File: src/rtl/alu32.sv
// alu32: registered integer ALU for the single-cycle MIPS datapath.
// Each rising clk edge samples a, b and op. The selected function is computed
// combinationally, and the result, zero flag and signed-overflow flag are
// registered together, so outputs reflect the operands of the previous edge.
module alu32 #(
  parameter int WIDTH = 32
) (
  input  logic             clk,
  input  logic             rst_n,
  input  logic [WIDTH-1:0] a,
  input  logic [WIDTH-1:0] b,
  input  logic [2:0]       op,
  output logic [WIDTH-1:0] result,
  output logic             zero,
  output logic             overflow
);

  typedef enum logic [2:0] {
    OP_ADD = 3'b000,
    OP_SUB = 3'b001,
    OP_INC = 3'b010,
    OP_DEC = 3'b011,
    OP_NOT = 3'b100,
    OP_XOR = 3'b101,
    OP_AND = 3'b110,
    OP_OR  = 3'b111
  } op_e;

  localparam int               MSB     = WIDTH - 1;
  localparam logic [WIDTH-1:0] ONE     = {{(WIDTH-1){1'b0}}, 1'b1};
  localparam logic [WIDTH-1:0] MAX_POS = {1'b0, {(WIDTH-1){1'b1}}};
  localparam logic [WIDTH-1:0] MIN_NEG = {1'b1, {(WIDTH-1){1'b0}}};

  logic [WIDTH-1:0] w_sum;
  logic [WIDTH-1:0] w_diff;
  logic [WIDTH-1:0] w_result;
  logic             w_overflow;
  op_e              w_op;

  logic [WIDTH-1:0] r_result;
  logic             r_zero;
  logic             r_overflow;

  // Shared adder/subtractor outputs; carry-out is dropped so results wrap.
  assign w_sum  = a + b;
  assign w_diff = a - b;
  assign w_op   = op_e'(op);

  // Next-state result and signed-overflow selection by opcode.
  always_comb begin
    // NOTE: defaults assigned before the case keep this block free of inferred latches.
    w_result   = '0;
    w_overflow = 1'b0;
    unique case (w_op)
      OP_ADD: begin
        w_result   = w_sum;
        w_overflow = (a[MSB] == b[MSB]) && (w_sum[MSB] != a[MSB]);
      end
      OP_SUB: begin
        w_result   = w_diff;
        w_overflow = (a[MSB] != b[MSB]) && (w_diff[MSB] != a[MSB]);
      end
      OP_INC: begin
        // Only the largest positive value overflows when incremented.
        w_result   = b + ONE;
        w_overflow = (b == MAX_POS);
      end
      OP_DEC: begin
        // Only the most negative value overflows when decremented.
        w_result   = b - ONE;
        w_overflow = (b == MIN_NEG);
      end
      OP_NOT: w_result = ~a;
      OP_XOR: w_result = a ^ b;
      OP_AND: w_result = a & b;
      OP_OR:  w_result = a | b;
    endcase
  end

  // Output registers; zero is derived from the same-cycle result, not the stale one.
  always_ff @(posedge clk or negedge rst_n) begin
    if (!rst_n) begin
      // NOTE: non-blocking assignments model the flops so every register samples pre-edge values.
      r_result   <= '0;
      r_zero     <= 1'b1;
      r_overflow <= 1'b0;
    end else begin
      r_result   <= w_result;
      r_zero     <= (w_result == '0);
      r_overflow <= w_overflow;
    end
  end

  assign result   = r_result;
  assign zero     = r_zero;
  assign overflow = r_overflow;

endmodule

File: config.mk
export PLATFORM = asap7
export DESIGN_NAME = alu32
export DESIGN_NICKNAME = d
export VERILOG_FILES = /design/src/rtl/alu32.sv
export SDC_FILE = /design/constraint.sdc
export NUM_CORES = 1
export LEC_CHECK = 0
export BUFFER_PORTS_ARGS = -buffer_cell BUFx4_ASAP7_75t_R
export CORE_ASPECT_RATIO = 0.8
export CORE_UTILIZATION = 30
export CORNER = BC
export CTS_CLUSTER_SIZE = 25
export DETAILED_ROUTE_END_ITERATION = 12
export HOLD_SLACK_MARGIN = 12.0
export SYNTH_ARGS = -nofsm -noshare
export SYNTH_HDL_FRONTEND = slang
export SYNTH_SLANG_ARGS = --single-unit
File: constraint.sdc
# times in ps, capacitances in fF
create_clock -name clk -period 490 [get_ports clk]
set_clock_uncertainty 10 [all_clocks]
set_input_delay 73.5 -clock clk [delete_from_list [all_inputs] [get_ports clk]]
set_output_delay 73.5 -clock clk [all_outputs]
set_load 5 [all_outputs]
## Word level (Yosys, flattened, before mapping)

Cells that the tools add are included.

- Bitwise gates (word level): 4
- Order comparisons: 0
- $add $sub $neg: 4
- Equality and inequality tests: 13
- Div/mod/pow operators: 0
- Reduce and logical (&&, ||, !) cells: 4
- Mux-type cells: 2
- $mul: 0
- Shift operators: 0

Operator list:

| cell | number |
|---|---|
| case mux 32 bit (8 select lines) | 1 |
| adder 32 x 1 -> 32 bit, second input constant | 1 |
| adder 32 bit | 1 |
| bitwise AND 32 bit | 1 |
| equality test 32 x 31 -> 1 bit, second input constant | 1 |
| equality test 32 bit, second input constant | 1 |
| zero test 32 bit | 1 |
| NOT 32 bit | 1 |
| OR 32 bit | 1 |
| subtractor 32 x 1 -> 32 bit, second input constant | 1 |
| subtractor 32 bit | 1 |
| XOR 32 bit | 1 |
| equality test 3 bit, second input constant | 4 |
| equality test 3 x 2 -> 1 bit, second input constant | 2 |
| case mux 1 bit (4 select lines) | 1 |
| equality test 3 x 1 -> 1 bit, second input constant | 1 |
| zero test 3 bit | 1 |
| != test 1 bit | 3 |
| logical AND 1 bit | 2 |
| equality test 1 bit | 1 |

- Memory bits (writable): 0
- Output and inout port bits: 34
- Register bits: 34
- Memories kept: 0
- Logic and storage cells: 30
- Latch bits: 0
- Memory bits (read-only): 0
- Input bits: 69

## Longest topological paths before layout

Gate-level depths: netlist (run 1).

- Word-level depth: 4
- Gate-level depth with buffers: 19
- Depth with buffers taken out: 16

## Worst setup path before layout (run 1)

No wires, ideal clock.

- Path kind: input to register
- Start: in op[0]
- End: reg r_zero, in the netlist zero
- Setup time: 14.9 ps
- Setup slack: -26.4 ps
- Stages: 19
- Data required time: 465.1 ps
- Path buffers: 4
- Arrival: 491.5 ps
- Cell sequence: BUFx3 -> AND3x1 -> BUFx3 -> INVx1 -> BUFx2 -> BUFx2 -> FAx1 -> AND4x1 -> AND3x1 -> OA21x2 -> OR2x2 -> AO32x1 -> XNOR2x2 -> AO22x1 -> AOI221x1 -> AND5x1 -> AND5x1 -> AND5x1 -> AND4x2

- Word-level cells in the longest chain between the ends: 3
- Elaborated cells between the ends (all ways): 10
- Classes of those cells: eq/ne: 7; mux: 1; reduce/logical: 2

Ends and longest elaborated chain:

| element | line | source |
|---|---|---|
| from (decl) | 12 | `input logic [2:0] op,` |
| equality test 3 bit (tied with other cells) | 54 | `unique case (w_op)` |
| case mux 32 bit (8 select lines) * | 54 |  |
| zero test 32 bit * | 89 | `r_zero <= (w_result == '0);` |
| to (signal assigned) | 89 |  |
| to (decl) | 41 | `logic r_zero;` |

Mark *: on every way between the ends. The rest lies on a longest branch, timed or not.

## Worst setup path after layout (run 1)

- Start: in op[2]
- End: reg r_zero, in the netlist zero

Same word-level chain as after synthesis.

==> results of run 1 <==
[synth_stat cells, drive strengths merged (30+ instances only)]
| library cell | count |
|---|---|
| AND2 | 134 |
| XOR2 | 30 |
| NOR2 | 48 |
| AND4 | 39 |
| AO221 | 51 |
| OA21 | 45 |
| OA211 | 37 |
| XNOR2 | 85 |
| OR4 | 37 |
| AO21 | 129 |
| DFFASRHQN | 34 |
| NAND2 | 66 |
| MAJ | 49 |
| OR3 | 41 |
| BUF | 124 |
| INV | 157 |
| AND3 | 85 |
[layout make-up]
type / count / area [µm²] / area share (%)
clock buffer: 5 / 0.875 / 0.540
inverter: 157 / 6.95 / 4.29
multi-input combinational: 1078 / 122 / 74.9
clock inverter: 3 / 0.248 / 0.153
tie: 34 / 1.49 / 0.917
sequential: 34 / 12.9 / 7.95
tap: 186 / 5.42 / 3.35
timing repair buffer: 124 / 12.7 / 7.86
[state kept, by name (all words and copies together) (netlist names)]
signal    cells
overflow      1
result       32
zero          1
[power by group through the flow]
stage          logic (mW)  registers (mW)  clock network [mW]
3_3_place_gp        0.556           0.114                   0
5_1_grt             0.581           0.112              0.0993
6_report            0.563           0.112              0.0930
2_1_floorplan       0.462           0.113                   0
4_1_cts             0.558           0.112              0.0949
3_5_place_dp        0.558           0.114                   0
[layout by cell type (no fill, tap or decap), types with 7 or more instances in the layout]
cell,n
NOR2x1,47
AO22x1,22
BUFx3,15
XNOR2x1,7
AND2x2,132
AOI21x1,20
BUFx4,102
OA21x2,45
OAI21x1,17
XNOR2x2,78
MAJx2,49
DFFASRHQNx1,34
TIEHIx1,34
INVx1,152
NAND3x1,7
NOR3x1,18
BUFx6f,7
AOI22x1,10
OR4x1,37
OR3x1,39
AO21x1,126
AO221x1,50
AND4x1,37
XOR2x2,30
AO31x2,11
AND3x1,85
AND5x1,13
AO32x1,21
NAND2x1,66
OR5x1,8
OA211x2,37
OR2x2,23
[path summary, 6_finish.rpt]
| kind | startpoint | endpoint | cells after the start |
|---|---|---|---|
| setup / recovery | op[2] | zero | 17 |
| hold / removal | rst_n | result[0] | 1 |
| max in group asynchronous | rst_n | zero | 1 |
| min in group clk | b[0] | result[0] | 2 |
[per-stage QoR]
step	setup slack, ps	area (µm²)	hold slack [ps]	utilization [%]	std cells
2_1_floorplan	1.26	154	37.7	-	1427
3_3_place_gp	20.9	161	74.4	32.0	1613
3_5_place_dp	17.9	161	74.6	32.0	1613
4_1_cts	57.9	162	32.9	32.2	1621
5_1_grt	47.1	162	32.0	32.2	1621
6_report	54.0	162	32.0	32.2	1621
[per-layer routing]
| layer | part of all wire, % | GRT usage (%) | up-vias |
|---|---|---|---|
| M3 | 44 | 17.0 | 1121 |
| M5 | 2.3 | 1.74 | 2 |
| M1 | - | - | 5005 |
| M6 | 0 | 0 | 2 |
| M2 | 40 | 23.4 | 7624 |
| M7 | 0 | 0 | - |
| M4 | 13 | 3.12 | 111 |
[cells by family after synthesis]
| group | after synthesis |
|---|---|
| other | 1 |
| DFF | 34 |
| AOI/OAI and AO/OA | 392 |
| buffers and inverters | 281 |
| and+or+nand+nor | 520 |
| xor gates and xnor gates | 115 |
| adders and majority gates | 51 |
==> impl_metrics.csv, run 1 <==
group,metric,value,unit
die,ioPinCount,103,
power,p_sw,351,µW
routing,drcViolationCount,0,
yosys,yosys_warnings,1,
sta,maxSlewHeadroom,56.7,%
clocking,cts.sinks,34,
die,rows,74,
clocking,clock-root-buffer,"BUFx8",
critical_path,cp_top_family,"simple AND/OR/NAND/NOR gates",
power,switching_share,45.7,%
routing,wl_per_cell,2.96,µm
yosys,yosys_most_used_dff,"DFFASRHQNx1",
sta,finalHoldViolations,0,
clocking,cts_setup_buffers,0,
outcome,status,"completed",
grt,grt_overflow,0,
critical_path,crit_top_cell,"AND5x1",
finish,fillers,2462,
die,initial_utilization,30.3,%
yosys,synthAdderAreaFrac,4.49,%
yosys,yosys.area.top_type_share,8.46,%
power,ir_drop,0.00142,V
critical_path,worst_path_max_delay_cell,"AND5x1",
yosys,synth_cell_types,55,
job,drv_cap,0,
yosys,synth.avg_cell_area,0.109,µm²
critical_path,path_cells,"BUFx4 -> INVx1 -> AND3x1 -> INVx3 -> FAx1 -> AND4x1 -> AND3x1 -> OA21x2 -> OR2x2 -> AO32x1 -> XNOR2x2 -> AO22x1 -> AOI221x1 -> AND5x1 -> AND5x1 -> AND5x1 -> AND4x2",
grt,grt_pass1_vias,12000,
yosys,yosys.area_share.xor_xnor,12.2,%
grt,grt_pass1_wl,6980,µm
sta,tns,0,ps
finish,n_antenna_cell,0,
clocking,cts_resized,0,
yosys,synth_cells,1394,
power,power.share.clock,12.1,%
clocking,clk_pin_slew_worst_paths,12,ps
yosys,synth_compound_area_share,30.7,%
die,die_w,27.2,µm
yosys,synthSimpleGateAreaFrac,32.4,%
sta,clock.fmax,2.29,GHz
sta,fin_crit_sh,89.0,%
finish,drive_gt1_share,39.9,%
yosys,synth_comb_area_leader,"simple AND/OR/NAND/NOR gates",
power,pwr-share-seq,14.5,%
routing,wl_m2,1930,µm
critical_path,start_kind,"input port",
sta,tightestPinTransition,139,ps
power,p_comb_share,73.4,%
clocking,cts_buffer_depth,2,
clocking,numCtsBuffers,5,
placement,portBuffers,102,
die,die-area,602,µm²
routing,drt.antenna.violating_nets,0,
clocking,cts_tree,"built",
yosys,synthArstFlopShare,100,%
power,powerDensity,4730,nW/µm²
power,power_leakage,105,nW
routing,wl_m4,646,µm
yosys,yosysTopAreaCell,"DFFASRHQNx1",
finish,areaGrowthSynthToFinish,6.44,%
routing,routed_wl,4800,µm
finish,fin_nets,1505,
power,power,768,µW
power,intPower,417,µW
critical_path,cp_data_arrival_time,450,ps
clocking,htree_levels,2,
die,die_h,22.2,µm
yosys,syn-cell-area,152,µm²
critical_path,cpPeakStageDelay,35,ps
sta,rsz0062_at_grt,"no",
critical_path,cp.required,504,ps
critical_path,crit_fanout,3,
min_path,hp-class,"in2async",
routing,via_per_inst,8.55,
routing,first_iter_violations,466,
routing,num_vias,13900,
grt,grt_max_degree,62,
yosys,synth_seq_cells,34,
sta,post-route-min-period,436,ps
critical_path,path_buf_inv,3,
critical_path,critical_path_class,"in2reg",
sta,drv_slew,0,
sta,setup_viol,0,
placement,post-dp-hpwl,3770,µm
placement,globalplace.congestion,0.617,
critical_path,worstSetupEndpointType,"flop",
routing,wl_m3,2110,µm
clocking,hold_buffers,0,
grt,grt_use_total,9.27,%
die,coreArea,503,µm²
yosys,ys_seq_area_share,8.46,%
routing,drtPass1Iterations,4,
yosys,synth.top_cells.by_area,"DFFASRHQNx1 (8.5%), XNOR2x2 (8.2%), AND2x2 (7.6%)",
Note: power is estimated with default switching activity, not from simulation.
==> inputs of run 2 (changes only) <==
CORE_ASPECT_RATIO = 0.7   (was 0.8)
PLACE_DENSITY = 0.49   (was unset)
==> impl_metrics.csv, run 2 (synthesized netlist as in run 1, its figures left out) <==
group,metric,value,unit
outcome,status,"completed",
job,drv_cap,0,
min_path,hp-class,"in2async",
routing,wl_m2,2310,µm
clocking,clk_pin_slew_worst_paths,13,ps
critical_path,critical_path_class,"in2reg",
sta,maxSlewHeadroom,62.5,%
finish,n_antenna_cell,0,
finish,fin_area,162,µm²
die,ioPinCount,103,
sta,post-route-min-period,432,ps
clocking,numCtsBuffers,5,
clocking,clock-root-buffer,"BUFx8",
die,coreArea,501,µm²
clocking,cts_tree,"built",
routing,num_vias,13900,
sta,tns,0,ps
finish,drive_gt1_share,39.9,%
grt,grt_overflow,0,
finish,final_common_cell,"INVx1",
die,initial_utilization,30.4,%
sta,tightestPinTransition,120,ps
routing,top_layer_used,"M5",
clocking,cts_buffer_depth,2,
routing,drcViolationCount,0,
routing,wl_m3,2090,µm
routing,via_per_inst,8.65,
sta,clock.fmax,2.32,GHz
power,ir_drop,0.00209,V
sta,final.setup.worst_slack,58.4,ps
routing,drtPass1Iterations,4,
placement,portBuffers,102,
grt,grt_max_degree,63,
placement,placed_area,161,µm²
routing,wl_per_cell,3.19,µm
clocking,cts_setup_buffers,0,
sta,drv_slew,0,
critical_path,start_kind,"input port",
grt,grt_use_total,9.83,%
finish,largest_register_ffs,32,
clocking,hold_buffers,0,
placement,placedCellCount,1600,
die,rows,69,
grt,grt_pass1_wl,7290,µm
critical_path,worstSetupEndpointType,"flop",
finish,areaGrowthSynthToFinish,6.33,%
clocking,cts_resized,0,
die,die_w,28.9,µm
power,power,791,µW
die,die-area,603,µm²
routing,first_iter_violations,358,
sta,fin_crit_sh,88.1,%
routing,wl_m4,613,µm
finish,final_cell_mix,"INVx1 (152), AND2x2 (132), AO21x1 (126), BUFx4 (102), AND3x1 (84)",
sta,setup_viol,0,
placement,globalplace.congestion,0.614,
routing,drt.antenna.violating_nets,0,
sta,finalHoldViolations,0,
power,powerDensity,4890,nW/µm²
grt,grt_pass1_vias,11500,
die,die_h,20.9,µm
routing,routed_wl,5130,µm
critical_path,cp.required,503,ps
sta,rsz0062_at_grt,"no",
clocking,htree_levels,2,
placement,post-dp-hpwl,4050,µm
power,power_leakage,105,nW
clocking,cts.sinks,34,
finish,fin_nets,1505,
placement,dpl_worst_slack,24.0,ps
critical_path,cp_data_arrival_time,444,ps
finish,final_cell_count_no_fill,1608,
finish,fillers,2511,
critical_path,crit_fanout,3,
==> run 2: cell types whose count changed in the layout (fill, tap and decap cells not counted), sizes merged <==
cell / change
BUF: +2
INV: -2
==> run 2: worst max-delay path, cell delays in order <==
cell      delay (ps)
BUFx4             17
INVx1              8
AND3x2            26
INVx3              8
FAx1              28
AND4x1            28
AND3x1            18
OA21x2            18
OR2x2             16
AO32x1            20
XNOR2x2           25
AO22x1            20
AOI221x1          13
AND5x1            35
AND5x1            32
AND5x1            30
AND4x2            25
==> run 2: cell type report <==
cell class	instances	area (µm²)	share of cell area [%]
Inverter	157	6.95	4.29
Sequential cell	34	12.9	7.96
Clock inverter	1	0.0875	0.0540
Timing Repair Buffer	124	12.7	7.83
Multi-Input combinational cell	1078	122	75.0
Tap cell	173	5.04	3.11
Clock buffer	7	1.28	0.792
Tie cell	34	1.49	0.918
==> run 2: path summary, 6_finish.rpt <==
path / from / end / slack, ps / depth (start not counted)
max: op[2] / zero / 58 / 17
min: rst_n / result[8] / 35 / 1
max in group asynchronous: rst_n / zero / 394 / 1
min in group clk: b[0] / result[0] / 70 / 2
==> run 2: routing by layer <==
layer	vias to the layer above	GRT usage, %
M1	5004	-
M6	0	0
M5	0	1.53
M7	-	0
M2	7760	27.1
M3	1051	16.5
M4	90	3.00
==> run 2: metrics by stage <==
stage | utilization, % | hold WS (ps)
floorplan | - | 37.7
global placement | 32.1 | 76.5
detailed placement | 32.1 | 76.2
CTS | 32.3 | 35.6
global route | 32.3 | 36.0
finish | 32.3 | 35.4
==> run 2: power breakdown <==
part           internal (mW)  switching, mW
logic                  0.260          0.308
clock network         0.0701         0.0416
registers              0.107        0.00505
total                  0.437          0.354
==> inputs of run 3 (changes only) <==
PLACE_DENSITY = 0.47   (was 0.49)
clock period = 450 ps   (was 490 ps; I/O delays follow)
==> impl_metrics.csv, run 3 (synthesized netlist as in run 1, its figures left out) <==
group,metric,value,unit
finish,final_common_cell,"INVx1",
sta,drv_slew,0,
critical_path,worst_path_max_delay_cell,"BUFx3",
clocking,cts.sinks,34,
routing,drcViolationCount,0,
placement,placedCellCount,1658,
sta,maxSlewHeadroom,56.8,%
sta,post-route-min-period,416,ps
power,powerDensity,5220,nW/µm²
critical_path,start_kind,"input port",
grt,grt_use_total,10.1,%
die,ioPinCount,103,
outcome,status,"completed",
placement,globalplace.congestion,0.620,
critical_path,cp_data_arrival_time,432,ps
finish,n_antenna_cell,0,
grt,grt_pass1_vias,11900,
routing,via_per_inst,8.67,
die,die_h,20.9,µm
routing,wl_m4,626,µm
job,drv_cap,0,
sta,finalHoldViolations,0,
finish,areaGrowthSynthToFinish,9.62,%
critical_path,path_cells,"BUFx4 -> BUFx3 -> INVx1 -> OA31x2 -> BUFx3 -> AO32x1 -> AND2x2 -> AO21x1 -> AO32x1 -> XNOR2x1 -> AO222x2 -> NOR3x1 -> AND4x2 -> AND5x1 -> AND4x2",
die,die-area,603,µm²
critical_path,worstSetupEndpointType,"flop",
finish,final_cell_mix,"INVx1 (151), AND2x2 (132), AO21x1 (126), BUFx4 (102), AND3x1 (84)",
placement,portBuffers,102,
sta,rsz0062_at_grt,"no",
clocking,hold_buffers,0,
routing,drtPass1Iterations,6,
die,initial_utilization,30.4,%
sta,setup_viol,0,
clocking,cts_tree,"built",
critical_path,critical_path_class,"in2reg",
routing,num_vias,14400,
clocking,cts_resized,0,
sta,tightestPinTransition,138,ps
finish,largest_register_ffs,32,
routing,first_iter_violations,388,
grt,grt_pass1_wl,7520,µm
clocking,clock-root-buffer,"BUFx8",
grt,grt_overflow,0,
grt,grt_max_degree,62,
sta,clock.fmax,2.40,GHz
clocking,cts_setup_buffers,0,
finish,final_cell_count_no_fill,1666,
finish,regArea,12.9,µm²
finish,fillers,2574,
sta,fin_crit_sh,92.5,%
placement,post-dp-hpwl,4230,µm
die,rows,69,
finish,drive_gt1_share,42.4,%
finish,multi_input_area,122,µm²
clocking,htree_levels,2,
clocking,clk_pin_slew_worst_paths,14,ps
finish,fin_nets,1563,
routing,wl_per_cell,3.17,µm
die,die_w,28.9,µm
power,power_leakage,110,nW
sta,tns,0,ps
routing,top_layer_used,"M5",
power,ir_drop,0.00239,V
critical_path,crit_fanout,41,
routing,routed_wl,5280,µm
critical_path,cp.required,465,ps
critical_path,cpPeakStageDelay,35,ps
routing,drt.antenna.violating_nets,0,
routing,wl_m2,2420,µm
clocking,cts_buffer_depth,2,
die,coreArea,501,µm²
sta,hold-worst-slack,29.7,ps
clocking,numCtsBuffers,5,
min_path,hp-class,"in2async",
routing,wl_m3,2140,µm
-- run 3: area by class of cell --
class	instances	area share, %
Clock inverter	3	0.148
Tie cell	34	0.891
Sequential cell	34	7.72
Timing Repair Buffer	182	10.7
Inverter	157	4.20
Multi-Input combinational cell	1078	72.8
Clock buffer	5	0.524
Tap cell	173	3.02
-- run 3: per-stage QoR --
stage / instance area, µm² / power (mW) / utilization [%] / setup slack, ps
after CTS: 167 / 0.872 / 33.3 / 40.2
final: 167 / 0.872 / 33.3 / 33.6
after detailed placement: 166 / 0.767 / 33.1 / -0.425
after global placement: 166 / 0.768 / 33.1 / 1.70
after floorplan: 155 / 0.628 / - / -12.0
after global routing: 167 / 0.901 / 33.3 / 30.8
-- run 3: report_power, final --
part	internal (mW)	switching, mW	total [mW]
clock network	0.0543	0.0485	0.103
logic	0.305	0.343	0.648
registers	0.116	0.00547	0.122
-- run 3: layer usage --
metal / up-vias / global-route usage (%)
M1: 5119 / -
M5: 0 / 1.23
M3: 1141 / 16.9
M6: 0 / 0
M2: 8073 / 28.7
M4: 113 / 2.66
M7: - / 0
-- run 3: worst paths after layout --
path	startpoint	end	slack (ps)	depth (start not counted)
max in group asynchronous	rst_n	zero	357	1
hold / removal	rst_n	result[1]	30	1
min in group clk	a[4]	result[4]	65	4
setup / recovery	op[0]	zero	34	15
-- run 3: critical path, delay by kind of cell --
family	cells	cell delay, ps
buffers and inverters	4	92
xor gates and xnor gates	1	17
and+or+nand+nor	5	108
AOI/OAI and AO/OA	5	129
